`config.mk`:
```
export PLATFORM = ihp-sg13g2
export DESIGN_NAME = display_multi_flat
export DESIGN_NICKNAME = d
export VERILOG_FILES = /design/src/rtl/display_multi_if.sv /design/src/rtl/display_multi.sv /design/src/flat_wrapper.sv
export SDC_FILE = /design/constraint.sdc
export NUM_CORES = 1
export LEC_CHECK = 0
export BUFFER_PORTS_ARGS = -buffer_cell sg13g2_buf_1
export CAP_MARGIN = 20
export CORE_ASPECT_RATIO = 1.1
export CORE_MARGIN = 22
export CORE_UTILIZATION = 60
export CTS_CLUSTER_SIZE = 8
export DETAILED_ROUTE_END_ITERATION = 12
export PLACE_DENSITY = 0.85
export SLEW_MARGIN = 20
export SYNTH_ARGS = -nofsm -noshare
export SYNTH_HDL_FRONTEND = slang
export SYNTH_SLANG_ARGS = --single-unit
```
`constraint.sdc`:
```
create_clock -name clk -period 1.4 [get_ports clk]
set_clock_uncertainty 0.1 [all_clocks]
set_input_delay 0.07 -clock clk [delete_from_list [all_inputs] [get_ports clk]]
set_output_delay 0.07 -clock clk [all_outputs]
set_load 0.03 [all_outputs]
```
`src/rtl/display_multi_if.sv`:
```
// Value load channel for the seven-segment display driver.
// The master presents a value with a valid strobe; the slave reports busy.
interface display_multi_if #(
    parameter int IN_WIDTH = 14
);
    logic [IN_WIDTH-1:0] value_i;
    logic                value_valid_i;
    logic                busy_o;

    modport master (
        output value_i,
        output value_valid_i,
        input  busy_o
    );

    modport slave (
        input  value_i,
        input  value_valid_i,
        output busy_o
    );
endinterface

```
`src/rtl/display_multi.sv`:
```
// Multiplexed common-anode seven-segment driver with a sequential
// double-dabble converter, leading-zero blanking and overflow dashes.
module display_multi #(
    parameter int NUM_DIGITS       = 4,
    parameter int IN_WIDTH         = 14,
    parameter int REFRESH_OVERFLOW = 2**19-1
) (
    input  logic                  clk,
    input  logic                  reset,
    display_multi_if.slave        bus,
    input  logic                  blank_lz_i,
    output logic                  overflow_o,
    output logic [NUM_DIGITS-1:0] digit_select,
    output logic [6:0]            led_select
);

    // Decimal digits needed for 2**IN_WIDTH-1 (log10(2) ~= 0.30103).
    localparam int NEED = (IN_WIDTH * 30103) / 100000 + 1;
    localparam int TOT  = (NEED > NUM_DIGITS) ? NEED : NUM_DIGITS;
    localparam int SW   = TOT * 4;
    localparam int DW   = NUM_DIGITS * 4;
    localparam int CW   = $clog2(IN_WIDTH) + 1;
    localparam int RW   = (REFRESH_OVERFLOW > 0) ?
                          $clog2(REFRESH_OVERFLOW + 1) : 1;
    localparam int XW   = (NUM_DIGITS > 1) ? $clog2(NUM_DIGITS) : 1;

    localparam logic [CW-1:0] LAST_STEP = CW'(IN_WIDTH - 1);
    localparam logic [RW-1:0] REF_MAX   = RW'(REFRESH_OVERFLOW);
    localparam logic [XW-1:0] LAST_IDX  = XW'(NUM_DIGITS - 1);

    typedef enum logic [1:0] {
        S_IDLE,
        S_CONV,
        S_DONE
    } state_t;

    state_t          state_q, state_d;
    logic [IN_WIDTH-1:0] sh_q, sh_d;
    logic [SW-1:0]   scr_q, scr_d;
    logic [CW-1:0]   cnt_q, cnt_d;
    logic [DW-1:0]   disp_q, disp_d;
    logic            ovf_q, ovf_d;
    logic [RW-1:0]   ref_q, ref_d;
    logic [XW-1:0]   idx_q, idx_d;
    logic            blank_q, blank_d;

    logic [SW-1:0]   adj;
    logic            hi_nz;
    logic [3:0]      nib;
    logic            allz;
    logic            blanked;

    // Conversion FSM state register.
    always_ff @(posedge clk) begin
        if (reset) begin
            state_q <= S_IDLE;
        end else begin
            state_q <= state_d;
        end
    end

    // Next state: load on request, IN_WIDTH shift steps, then commit.
    always_comb begin
        state_d = state_q;
        unique case (state_q)
            S_IDLE:  if (bus.value_valid_i) state_d = S_CONV;
            S_CONV:  if (cnt_q == LAST_STEP) state_d = S_DONE;
            S_DONE:  state_d = S_IDLE;
            default: state_d = S_IDLE;
        endcase
    end

    // Add-3 correction of every nibble >= 5 ahead of the shift.
    always_comb begin
        adj   = scr_q;
        hi_nz = 1'b0;
        for (int i = 0; i < TOT; i++) begin
            if (scr_q[i*4 +: 4] >= 4'd5) begin
                adj[i*4 +: 4] = scr_q[i*4 +: 4] + 4'd3;
            end
            if (i >= NUM_DIGITS) begin
                hi_nz = hi_nz | (|scr_q[i*4 +: 4]);
            end
        end
    end

    // Datapath next values: converter, display latch, refresh scan.
    always_comb begin
        sh_d    = sh_q;
        scr_d   = scr_q;
        cnt_d   = cnt_q;
        disp_d  = disp_q;
        ovf_d   = ovf_q;
        blank_d = blank_lz_i;
        ref_d   = ref_q + RW'(1);
        idx_d   = idx_q;

        unique case (state_q)
            S_IDLE: begin
                if (bus.value_valid_i) begin
                    sh_d  = bus.value_i;
                    scr_d = '0;
                    cnt_d = '0;
                end
            end
            S_CONV: begin
                sh_d  = sh_q << 1;
                scr_d = (adj << 1) | SW'(sh_q[IN_WIDTH-1]);
                cnt_d = cnt_q + CW'(1);
            end
            S_DONE: begin
                disp_d = scr_q[DW-1:0];
                ovf_d  = hi_nz;
            end
            default: ;
        endcase

        if (ref_q == REF_MAX) begin
            ref_d = '0;
            idx_d = (idx_q == LAST_IDX) ? '0 : idx_q + XW'(1);
        end
    end

    // Datapath registers.
    always_ff @(posedge clk) begin
        if (reset) begin
            sh_q    <= '0;
            scr_q   <= '0;
            cnt_q   <= '0;
            disp_q  <= '0;
            ovf_q   <= 1'b0;
            ref_q   <= '0;
            idx_q   <= '0;
            blank_q <= 1'b0;
        end else begin
            sh_q    <= sh_d;
            scr_q   <= scr_d;
            cnt_q   <= cnt_d;
            disp_q  <= disp_d;
            ovf_q   <= ovf_d;
            ref_q   <= ref_d;
            idx_q   <= idx_d;
            blank_q <= blank_d;
        end
    end

    // Pick the active nibble and decide whether it is a leading zero.
    always_comb begin
        nib          = 4'd0;
        allz         = 1'b1;
        blanked      = 1'b0;
        digit_select = '1;
        for (int i = NUM_DIGITS - 1; i >= 0; i--) begin
            allz = allz & (disp_q[i*4 +: 4] == 4'd0);
            if (idx_q == XW'(i)) begin
                nib             = disp_q[i*4 +: 4];
                blanked         = allz && (i != 0);
                digit_select[i] = 1'b0;
            end
        end
    end

    // Segment pattern {g,f,e,d,c,b,a}, active low.
    always_comb begin
        led_select = 7'b1111111;
        if (ovf_q) begin
            led_select = 7'b0111111;
        end else if (blank_q && blanked) begin
            led_select = 7'b1111111;
        end else begin
            unique case (nib)
                4'd0:    led_select = 7'b1000000;
                4'd1:    led_select = 7'b1111001;
                4'd2:    led_select = 7'b0100100;
                4'd3:    led_select = 7'b0110000;
                4'd4:    led_select = 7'b0011001;
                4'd5:    led_select = 7'b0010010;
                4'd6:    led_select = 7'b0000010;
                4'd7:    led_select = 7'b1111000;
                4'd8:    led_select = 7'b0000000;
                4'd9:    led_select = 7'b0010000;
                default: led_select = 7'b1111111;
            endcase
        end
    end

    assign bus.busy_o = (state_q != S_IDLE);
    assign overflow_o = ovf_q;

endmodule

```
`src/flat_wrapper.sv`:
```
// flat-port wrapper written by rule: the top's interface ports become plain ports
module display_multi_flat 
#(
    parameter int NUM_DIGITS       = 4,
    parameter int IN_WIDTH         = 14,
    parameter int REFRESH_OVERFLOW = 2**19-1
)
  (clk, reset, blank_lz_i, overflow_o, digit_select, led_select, bus_value_i, bus_value_valid_i, bus_busy_o);
  display_multi_if #(.IN_WIDTH(IN_WIDTH)) bus_i ();
  input  logic clk;
  input  logic reset;
  input  logic blank_lz_i;
  output logic overflow_o;
  output logic [NUM_DIGITS-1:0] digit_select;
  output logic [6:0] led_select;
  input wire logic [$bits(bus_i.value_i)-1:0] bus_value_i;
  input wire logic [$bits(bus_i.value_valid_i)-1:0] bus_value_valid_i;
  output wire logic [$bits(bus_i.busy_o)-1:0] bus_busy_o;
  assign bus_i.value_i = bus_value_i;
  assign bus_i.value_valid_i = bus_value_valid_i;
  assign bus_busy_o = bus_i.busy_o;
  display_multi #(.NUM_DIGITS(NUM_DIGITS), .IN_WIDTH(IN_WIDTH), .REFRESH_OVERFLOW(REFRESH_OVERFLOW)) u_core (.clk(clk), .reset(reset), .bus(bus_i), .blank_lz_i(blank_lz_i), .overflow_o(overflow_o), .digit_select(digit_select), .led_select(led_select));
endmodule
```
==> results of run 1 <==
registers in the layout, indices dropped and copies added (netlist names):
signal             flops
u_core.ref_q          19
u_core.cnt_q           5
u_core.overflow_o      1
u_core.disp_q         16
u_core.sh_q           14
u_core.scr_q          20
u_core.blank_q         1
u_core.idx_q           2
u_core.state_q         2
cells by family (layout without fill, tap and decap cells):
logic type | count (synthesis) | count (layout) | synth area share (%)
AO/OA/AOI/OAI | 113 | 113 | 13.8
flip-flops | 80 | 80 | 51.1
XOR/XNOR | 24 | 24 | 4.54
AND/OR/NAND/NOR | 220 | 220 | 23.0
buffers and inverters | 51 | 128 | 5.23
other | 1 | 80 | 0.0946
multiplexers | 5 | 5 | 2.22
cell type report:
type	count	area [um^2]	area share, %
Inverter	7	38.1	0.409
Multi-Input combinational cell	362	3380	36.3
Clock buffer	17	392	4.20
Sequential cell	80	3920	42.1
Tie cell	80	581	6.23
Timing Repair Buffer	104	1010	10.8
metrics by stage:
| stage | total power [uW] | setup TNS (ps) |
|---|---|---|
| after global routing | 4910 | -1550 |
| final | 4770 | -917 |
| after CTS | 4800 | -909 |
| after floorplan | 3300 | 0 |
| after global placement | 3350 | 0 |
| after detailed placement | 3350 | 0 |
synthesized netlist by cell type (2+ instances only):
cell type,count
a21oi_1,67
buf_2,11
nand2b_1,8
nand3_1,14
xnor2_1,11
o21ai_1,30
nand2_1,82
buf_1,31
a21o_1,2
nor3_1,11
dfrbpq_1,80
and2_1,5
nor2b_1,4
nor2_1,72
or2_1,9
a22oi_1,14
and4_1,2
mux4_1,4
nor4_1,3
inv_1,7
nand4_1,6
xor2_1,13
per-layer routing:
| metal | vias up | part of all wire [%] | global-route usage, % |
|---|---|---|---|
| Metal5 | - | 0 | 0 |
| Metal4 | 0 | 6.5 | 0.492 |
| Metal2 | 1568 | 57 | 21.3 |
| Metal1 | 1953 | - | - |
| Metal3 | 124 | 36 | 9.35 |
repair_timing:
action | CTS | global route
pin swaps | 6 | 8
hold buffers | 18 | 0
gates resized for setup | 23 | 4
endpoints found under the setup margin | 7 | 16
setup buffers | 6 | 7
endpoints found under the hold margin | 24 | 0
path summary, 6_finish.rpt:
| path | slack [ps] | cells past startpoint | from | endpoint |
|---|---|---|---|---|
| max | -170 | 6 | u_core.idx_q[0] | led_select[6] |
| min | 160 | 3 | blank_lz_i | u_core.blank_q |
| max reg2reg | 130 | 6 | u_core.ref_q[5] | u_core.idx_q[0] |
| min reg2reg | 210 | 2 | u_core.sh_q[12] | u_core.sh_q[12] |
cell usage in the layout (no fill, tap or decap), drive strengths merged:
cell type and n:
xor2 13, a21o 2, dlygate4sd3 18, xnor2 11
nor2 73, dfrbpq 80, and4 2, mux2 1
nand4 6, mux4 4, nand2b 9, a21oi 67
tiehi 80, nand3 14, nor3 11, and2 5
buf 103, nand2 82, and3 1, inv 7
nor4 4, or2 9, nor2b 4, a22oi 14
o21ai 30
power groups by stage:
stage / clock (uW) / sequential [uW] / combinational, uW
final: 1410 / 3160 / 203
after global routing: 1530 / 3160 / 228
after CTS: 1450 / 3150 / 198
after detailed placement: 0 / 3190 / 166
after global placement: 0 / 3180 / 162
after floorplan: 0 / 3180 / 122
critical path: cells and delay by family (launching register included):
family	cells	cell delay (ps)
buffers and inverters	2	220
AND/OR/NAND/NOR	1	100
flip-flops	1	240
multiplexers	1	290
AO/OA/AOI/OAI	2	210
==> metrics.txt, run 1 <==
vias in the first global route=3549; die height=around 160 um; Initial Util=60.9%; Worst Setup End Kind=primary output; status=complete, but fails checks; Sw Ratio=14.4%; fillers=553; row cnt=31; Worst Setup Path Type=reg2out; Area Growth Syn to Fin=21.5%; largest net degree at the start of global routing=17; slowest cell delay on critical path=290 ps; Metal3 wire len=4540 um; Critical Path, Cell by Cell=mux4_1 -> buf_8 -> and2_2 -> o21ai_1 -> a21oi_1 -> buf_2; synth top area cells=dfrbpq_1 51%, a21oi_1 7.9%, nand2_1 7.8%, nor2_1 6.8%, o21ai_1 3.5%; failing checks=max-fanout violations, negative setup slack; Routed WL=12600 um; Remaining DRCs=0; Final Hold Fails=0; Data required, critical path=1230 ps; Die ar.=24700 um^2; flops & latches, synth=80; period utilisation layout=112%; via count=3645; Pwr Density=511 nW/um^2; NumNets Final=670; post-DR wirelength/cell=19.4 um; DR WL Metal4=822 um; max-fanout violation count=1; cell area after layout=9320 um^2; Worst path slowest cell=mux4_1; CP arrival=around 1400 ps; Seq pwr share=66.2%; synthesized instance count=494; Core Box Area=12600 um^2; H-tree levels=4; Post-DRT Antenna Nets=0; Die W=152 um; Top FF cell, synth=dfrbpq_1; total internal power=just over 4000 uW; post-synthesis sequential area ratio=51.1%; initial antenna violation count=0; # setup viols final=7; cell area after synthesis=7670 um^2; clock sink total=80; Inserted Diodes=0; placed instance area=around 8400 um^2; Max Fclk=between 0.6 and 0.7 GHz; root buffer cell=buf_4; CTS tree=built; Final Slew Violations=0; post-route Metal2 wirelength=7260 um; number of buffers created by CTS=17; fin worst setup slack=-167 ps; Synth top area share=between 50% and 60%; Pre-Repair DR Iteration Count=4; vias per cell=5.61; Min-Delay Path Class=in2reg; CP Launch Type=flop; Worst Max-Slew Pin Slew=220 ps; Ports=31; combinational power share=4.3%; clk buf depth=2; Worst VDD drop=8.60 mV; setup repair after global routing missed its margin=true; leakage=0.259 uW; GR Overflow Total=0; buffers added on ports=30; hpwl dp=9410 um; Synthesis Warnings=1; Placed Instances=602; Psw=689 uW; CP max FO=6; fraction of layout cells with a size suffix above 1=6.77%; Tap Cells=0; final hold slack=162 ps; Distinct cells, synth=30; first-pass GRT wire length=approximately 21000 um; min Tclk post-route=1570 ps; GPL Wtd Cong=about 0.50; 1st-iter DRT viols=184; Skew-Pair Late Insertion Delay=about 330 ps; pre-CTS setup slack=73.3 ps; Slew headroom=91.2%; Post-Route Utilization=74.0%; Clock Power Share=29.6%; Non-Filler Instances=650; leading area contributor after synthesis=dfrbpq_1; CTS clk-pin slew, worst paths=about 30 ps; max-cap check violation count=0; synthesized area per cell=15.5 um^2; GRT Overall Usage=7.36%
No activity file was read; power rests on OpenSTA's default activity.
==> inputs of run 2 (changes only) <==
--- a/config.mk
+++ b/config.mk
@@ -12,6 +12,7 @@
 export CORE_UTILIZATION = 60
 export CTS_CLUSTER_SIZE = 8
 export DETAILED_ROUTE_END_ITERATION = 12
+export GPL_TIMING_DRIVEN = 0
 export PLACE_DENSITY = 0.85
 export SLEW_MARGIN = 20
 export SYNTH_ARGS = -nofsm -noshare
==> run 2 against run 1 <==
  * Sequential share of layout area down 1.9 points
  * Power up 1.5%
  * Largest power group unchanged
  * Routed wire length up 19%
  * Worst hold slack better by 4.9 ps
  * Setup slack worse by 48 ps
  * Via count up 9.2%
  * Critical path depth up 2
  * Largest cell class unchanged
  * Sequential power about the same
  * First-iteration DRC count up 54%
  * The flow still finishes with violations (max-fanout violations, negative setup slack)
  * Combinational power up 22%
==> metrics.txt, run 2 (same netlist as run 1, synthesis figures left out) <==
largest reg by FF count=u_core.scr_q (unchanged); cell area after layout=9790 um^2 (was 9320 um^2); first-pass GRT wire length=23700 um (was 21300 um); Worst VDD drop=6.47 mV (was 8.60 mV); Inserted Diodes=0 (unchanged); 1st-iter DRT viols=283 (was 184); max-cap check violation count=0 (unchanged); via count=3982 (was 3645); Worst Hold Depth=3 (unchanged); Ports=31 (unchanged); leakage=0.247 uW (was 0.259 uW); clk buf depth=2 (unchanged); Final Slew Violations=0 (unchanged); GRT Overall Usage=8.30% (was 7.36%); CP arrival=1450 ps (was 1400 ps); GR Overflow Total=0 (unchanged); commonest non-fill, non-tap cells in the layout=81 x nand2_1, 80 x tiehi, 75 x dfrbpq_1, 69 x nor2_1, 68 x buf_1 (was 82 x nand2_1, 80 x tiehi, 79 x dfrbpq_1, 72 x buf_1, 69 x nor2_1); worst r2r src=u_core.state_q[1] (was u_core.ref_q[5]); Non-Filler Instances=679 (was 650); largest net degree at the start of global routing=17 (unchanged); R2R setup slack=40 ps (was 130 ps); status=complete, but fails checks (unchanged); Tap Cells=0 (unchanged); Min-Delay Path Class=in2reg (unchanged); Worst Hold Path EP=u_core.blank_q (unchanged); Worst Setup SP=u_core.idx_q[0] (unchanged); fin worst setup slack=-215 ps (was -167 ps); CTS clk-pin slew, worst paths=30 ps (about the same); fraction of layout cells with a size suffix above 1=12.5% (was 6.77%); NumNets Final=699 (was 670); Die W=152 um (unchanged); Worst Setup End Kind=primary output (unchanged); Slew headroom=89.4% (was 91.2%); Pre-Repair DR Iteration Count=4 (unchanged); Remaining DRCs=0 (unchanged); period utilisation layout=115% (was 112%); Worst R2R End=u_core.sh_q[13] (was u_core.idx_q[0]); number of buffers created by CTS=17 (unchanged); CTS tree=built (unchanged); post-DR wirelength/cell=22.1 um (was 19.4 um); Routed WL=15000 um (was 12600 um); Die ar.=24700 um^2 (unchanged); vias per cell=5.86 (was 5.61); Worst Max-Slew Pin Slew=267 ps (was 220 ps); Post-DRT Antenna Nets=0 (unchanged); fillers=496 (was 553); Initial Util=60.9% (unchanged); leading cell type in the layout, fill and taps excluded=nand2_1 (unchanged); Placed Instances=627 (was 602); die height=163 um (unchanged); max-fanout violation count=1 (unchanged); # setup viols final=7 (unchanged); GPL Wtd Cong=0.502 (was 0.501); root buffer cell=buf_4 (unchanged); buffers added on ports=29 (was 30); Data required, critical path=1230 ps (about the same); R2R cell count=11 (was 6); min Tclk post-route=1620 ps (was 1570 ps); vias in the first global route=3787 (was 3549); H-tree levels=4 (unchanged); top flop regs=u_core.scr_q (20), u_core.ref_q (19), u_core.disp_q (16) (unchanged); Final Hold Fails=0 (unchanged); failing checks=max-fanout violations, negative setup slack (unchanged); max FFs per register=20 (unchanged); CP max FO=8 (was 6); Area Growth Syn to Fin=27.6% (was 21.5%); Pwr Density=494 nW/um^2 (was 511 nW/um^2); Core Box Area=12600 um^2 (unchanged); placed instance area=8640 um^2 (was 8430 um^2); Skew-Pair Late Insertion Delay=330 ps (about the same); Worst Setup Path Type=reg2out (unchanged); hpwl dp=10300 um (was 9410 um); Hold Startpoint=blank_lz_i (unchanged); clock sink total=80 (unchanged); Max Fclk=0.619 GHz (was 0.638 GHz); row cnt=31 (unchanged); setup repair after global routing missed its margin=true (unchanged); initial antenna violation count=0 (unchanged); CP Launch Type=flop (unchanged)
## run 2: changes by cell type in the layout (fill, tap and decap cells not counted), moves of 2 or more
cell      change
dfrbpq_2      +4
buf_8         +7
buf_1         -4
buf_4         +7
dfrbpq_1      -4
inv_1         -2
inv_2         +2
buf_2        +18
## run 2: routing by layer
| metal | vias up | wire, um | GRT usage (%) |
|---|---|---|---|
| Metal1 | 2001 | - | - |
| Metal2 | 1788 | 8360 | 24.2 |
| Metal3 | 189 | 5440 | 10.4 |
| Metal4 | 4 | 1190 | 0.606 |
| Metal5 | - | 39 | 0 |
## run 2: worst max-delay path by stage
stage               endpoint
5_1_grt        led_select[4]
6_report       led_select[1]
2_1_floorplan  led_select[3]
4_1_cts        led_select[1]
3_3_place_gp   led_select[1]
3_5_place_dp   led_select[4]
## run 2: timing repair
action / 4_1_cts / 5_1_grt
pin swaps: 7 / 6
gates resized for setup: 47 / 31
endpoints found under the hold margin: 23 / 0
endpoints found under the setup margin: 52 / 57
gates cloned: 0 / 0
setup buffers: 8 / 13
hold buffers: 18 / 0
## run 2: per-stage QoR
stage | total power [uW] | util [%] | setup slack [ps] | setup TNS (ps) | hold WS (ps)
2_1_floorplan | 3300 | - | 76.5 | 0 | 60.1
3_3_place_gp | 3350 | 67.1 | 8.53 | 0 | 120
3_5_place_dp | 3370 | 68.5 | -250 | -6050 | 133
4_1_cts | 4840 | 76.2 | -195 | -1110 | 149
5_1_grt | 4970 | 77.7 | -321 | -2340 | 144
6_report | 4840 | 77.7 | -215 | -1200 | 167
## run 2: cell type report
cell class / count / area, um^2 / area share, %
multi-input combinational: 362 / 3390 / 34.6
timing repair buffer: 92 / 1080 / 11.0
clock buffer: 17 / 392 / 4.00
tie: 80 / 581 / 5.93
inverter: 7 / 41.7 / 0.426
buffer: 41 / 379 / 3.87
sequential: 80 / 3930 / 40.1
## run 2: where the power goes
| part | switching (uW) | total, uW | internal, uW |
|---|---|---|---|
| combinational | 143 | 248 | 105 |
| clock | 577 | 1440 | 860 |
| sequential | 16.3 | 3160 | 3140 |
## run 2: worst max-delay path, cell delays in order (launching register included)
cell and delay [ps]:
dfrbpq_2 210, buf_8 90, buf_16 70, mux4_1 240
buf_8 100, and2_2 100, o21ai_1 90, nand2_1 90
buf_8 110
==> inputs of run 3 (changes only) <==
--- a/config.mk
+++ b/config.mk
@@ -13,7 +13,7 @@
 export CTS_CLUSTER_SIZE = 8
 export DETAILED_ROUTE_END_ITERATION = 12
 export GPL_TIMING_DRIVEN = 0
-export PLACE_DENSITY = 0.85
+export PLACE_DENSITY_LB_ADDON = 0.15
 export SLEW_MARGIN = 20
 export SYNTH_ARGS = -nofsm -noshare
 export SYNTH_HDL_FRONTEND = slang
==> run 3 against run 2 <==
  * The run still ends with max-fanout violations, negative setup slack unresolved
  * Cell count fell by 0.29%
  * Register-to-register slack improved by 20 ps
  * Power rose by 0.40%
  * Flip-flop and latch count did not move
  * Utilization rose by 0.30 points
  * Global-route usage rose by 0.36 points
  * Via count rose by 0.18%
  * Routed wire length rose by 4.0%
  * Count of clock-buffer cells in the layout did not move
  * Non-clock buffer count fell by 2
  * Setup slack got worse by 31 ps
  * Largest power group unchanged
==> metrics.txt, run 3 (same netlist as run 1, synthesis figures left out) <==
status=complete, but fails checks (unchanged); failing checks=max-fanout violations, negative setup slack (unchanged); Metal3 wire len=5480 um (was 5440 um); Skew-Pair Late Insertion Delay=340 ps (was 330 ps); Worst Setup End Kind=primary output (unchanged); GPL Wtd Cong=0.494 (was 0.502); clock sink total=80 (unchanged); Routed WL=15600 um (was 15000 um); hpwl dp=10300 um (about the same); die height=163 um (unchanged); Inserted Diodes=0 (unchanged); Min-Delay Path Class=in2reg (unchanged); GR Overflow Total=0 (unchanged); worst r2r src=u_core.state_q[1] (unchanged); leading cell type in the layout, fill and taps excluded=nand2_1 (unchanged); Remaining DRCs=0 (unchanged); post-route Metal2 wirelength=8730 um (was 8360 um); # setup viols final=7 (unchanged); NumNets Final=697 (was 699); Worst Setup Path Type=reg2out (unchanged); CP max FO=3 (was 8); vias per cell=5.89 (was 5.86); Max Fclk=0.607 GHz (was 0.619 GHz); leakage=0.239 uW (was 0.247 uW); max-fanout violation count=1 (unchanged); Final Slew Violations=0 (unchanged); Pre-Repair DR Iteration Count=5 (was 4); Storage cell area=3930 um^2 (unchanged); post-DR wirelength/cell=23.1 um (was 22.1 um); final hold slack=144 ps (was 167 ps); fillers=515 (was 496); H-tree levels=4 (unchanged); Area Growth Syn to Fin=28.1% (was 27.6%); top flop regs=u_core.scr_q (20), u_core.ref_q (19), u_core.disp_q (16) (unchanged); CTS clk-pin slew, worst paths=30 ps (about the same); Die ar.=24700 um^2 (unchanged); CP arrival=1480 ps (was 1450 ps); Die W=152 um (unchanged); fraction of layout cells with a size suffix above 1=12.3% (was 12.5%); min Tclk post-route=1650 ps (was 1620 ps); Pwr Density=494 nW/um^2 (about the same); max FFs per register=20 (unchanged); number of buffers created by CTS=17 (unchanged); Hold Startpoint=blank_lz_i (unchanged); largest reg by FF count=u_core.scr_q (unchanged); cell area after layout=9830 um^2 (was 9790 um^2); DR WL Metal4=1350 um (was 1190 um); CP Launch Type=flop (unchanged); via count=3989 (was 3982); Data required, critical path=1230 ps (about the same); first-pass GRT wire length=24200 um (was 23700 um); setup repair after global routing missed its margin=true (unchanged); root buffer cell=buf_4 (unchanged); Tap Cells=0 (unchanged); placed instance area=8640 um^2 (unchanged); Placed Instances=627 (unchanged); Post-DRT Antenna Nets=0 (unchanged); row cnt=31 (unchanged); Final Hold Fails=0 (unchanged); fin worst setup slack=-246 ps (was -215 ps); commonest non-fill, non-tap cells in the layout=81 x nand2_1, 80 x tiehi, 75 x dfrbpq_1, 69 x buf_1 (was 81 x nand2_1, 80 x tiehi, 75 x dfrbpq_1, 69 x nor2_1, 68 x buf_1); CTS tree=built (unchanged); largest net degree at the start of global routing=17 (unchanged); Worst VDD drop=9.92 mV (was 6.47 mV); initial antenna violation count=0 (unchanged); max-cap check violation count=0 (unchanged); Slew headroom=91.2% (was 89.4%); period utilisation layout=118% (was 115%); buffers added on ports=29 (unchanged); Ports=31 (unchanged); footprint of the multi-input gates=3400 um^2 (was 3390 um^2); GRT Overall Usage=8.66% (was 8.30%); vias in the first global route=3815 (was 3787); clk buf depth=2 (unchanged); Initial Util=60.9% (unchanged); 1st-iter DRT viols=240 (was 283); Non-Filler Instances=677 (was 679); Worst Setup SP=u_core.idx_q[0] (unchanged); Core Box Area=12600 um^2 (unchanged); Post-Route Utilization=78.0% (was 77.7%); Worst Max-Slew Pin Slew=220 ps (was 267 ps)
## run 3: cell types whose count changed in the layout (fill, tap and decap cells not counted), sizes merged
cell	before	now
buf	132	130
## run 3: final cells by class
cell class	count	share of cell area (%)
Tie cell	80	5.91
Multi-Input combinational cell	362	34.6
Sequential cell	80	40.0
Inverter	7	0.406
Timing Repair Buffer	90	11.1
Buffer	41	3.99
Clock buffer	17	3.99
## run 3: path summary, 6_finish.rpt
path | to | slack, ps | cells past startpoint
worst max-delay path | led_select[6] | -250 | 9
worst min register to register | u_core.disp_q[2] | 200 | 2
worst min-delay path | u_core.blank_q | 140 | 3
worst max register to register | u_core.sh_q[13] | 60 | 11
## run 3: routing by layer
layer	part of all wire [%]	track usage [%]
Metal5	0.42	0
Metal4	8.7	2.03
Metal3	35	11.0
Metal2	56	23.7
## run 3: critical path, cell delays in order (launching register included)
cell	delay, ps
dfrbpq_2	200
buf_8	90
buf_16	70
mux4_1	260
buf_1	100
buf_1	90
nor2_2	80
nor2_2	50
a21oi_1	80
buf_2	130
## run 3: repair_timing
action                                  CTS  global route
endpoints found under the setup margin   53            56
hold buffers                             18             0
resized for setup                        47            33
hold endpoints to repair                 23             0
setup buffers                            12             6
pin swaps                                 9            13
## run 3: stage by stage
step           total power, uW  TNS [ps]  setup WS, ps
2_1_floorplan             3300         0          76.5
3_3_place_gp              3350         0          2.38
3_5_place_dp              3370     -6620          -273
4_1_cts                   4830     -1300          -218
5_1_grt                   4990     -2290          -345
6_report                  4860     -1580          -246
## run 3: report_power, final
group | internal [uW] | switching (uW)
sequential | 3140 | 18.0
combinational | 109 | 140
clock | 861 | 592
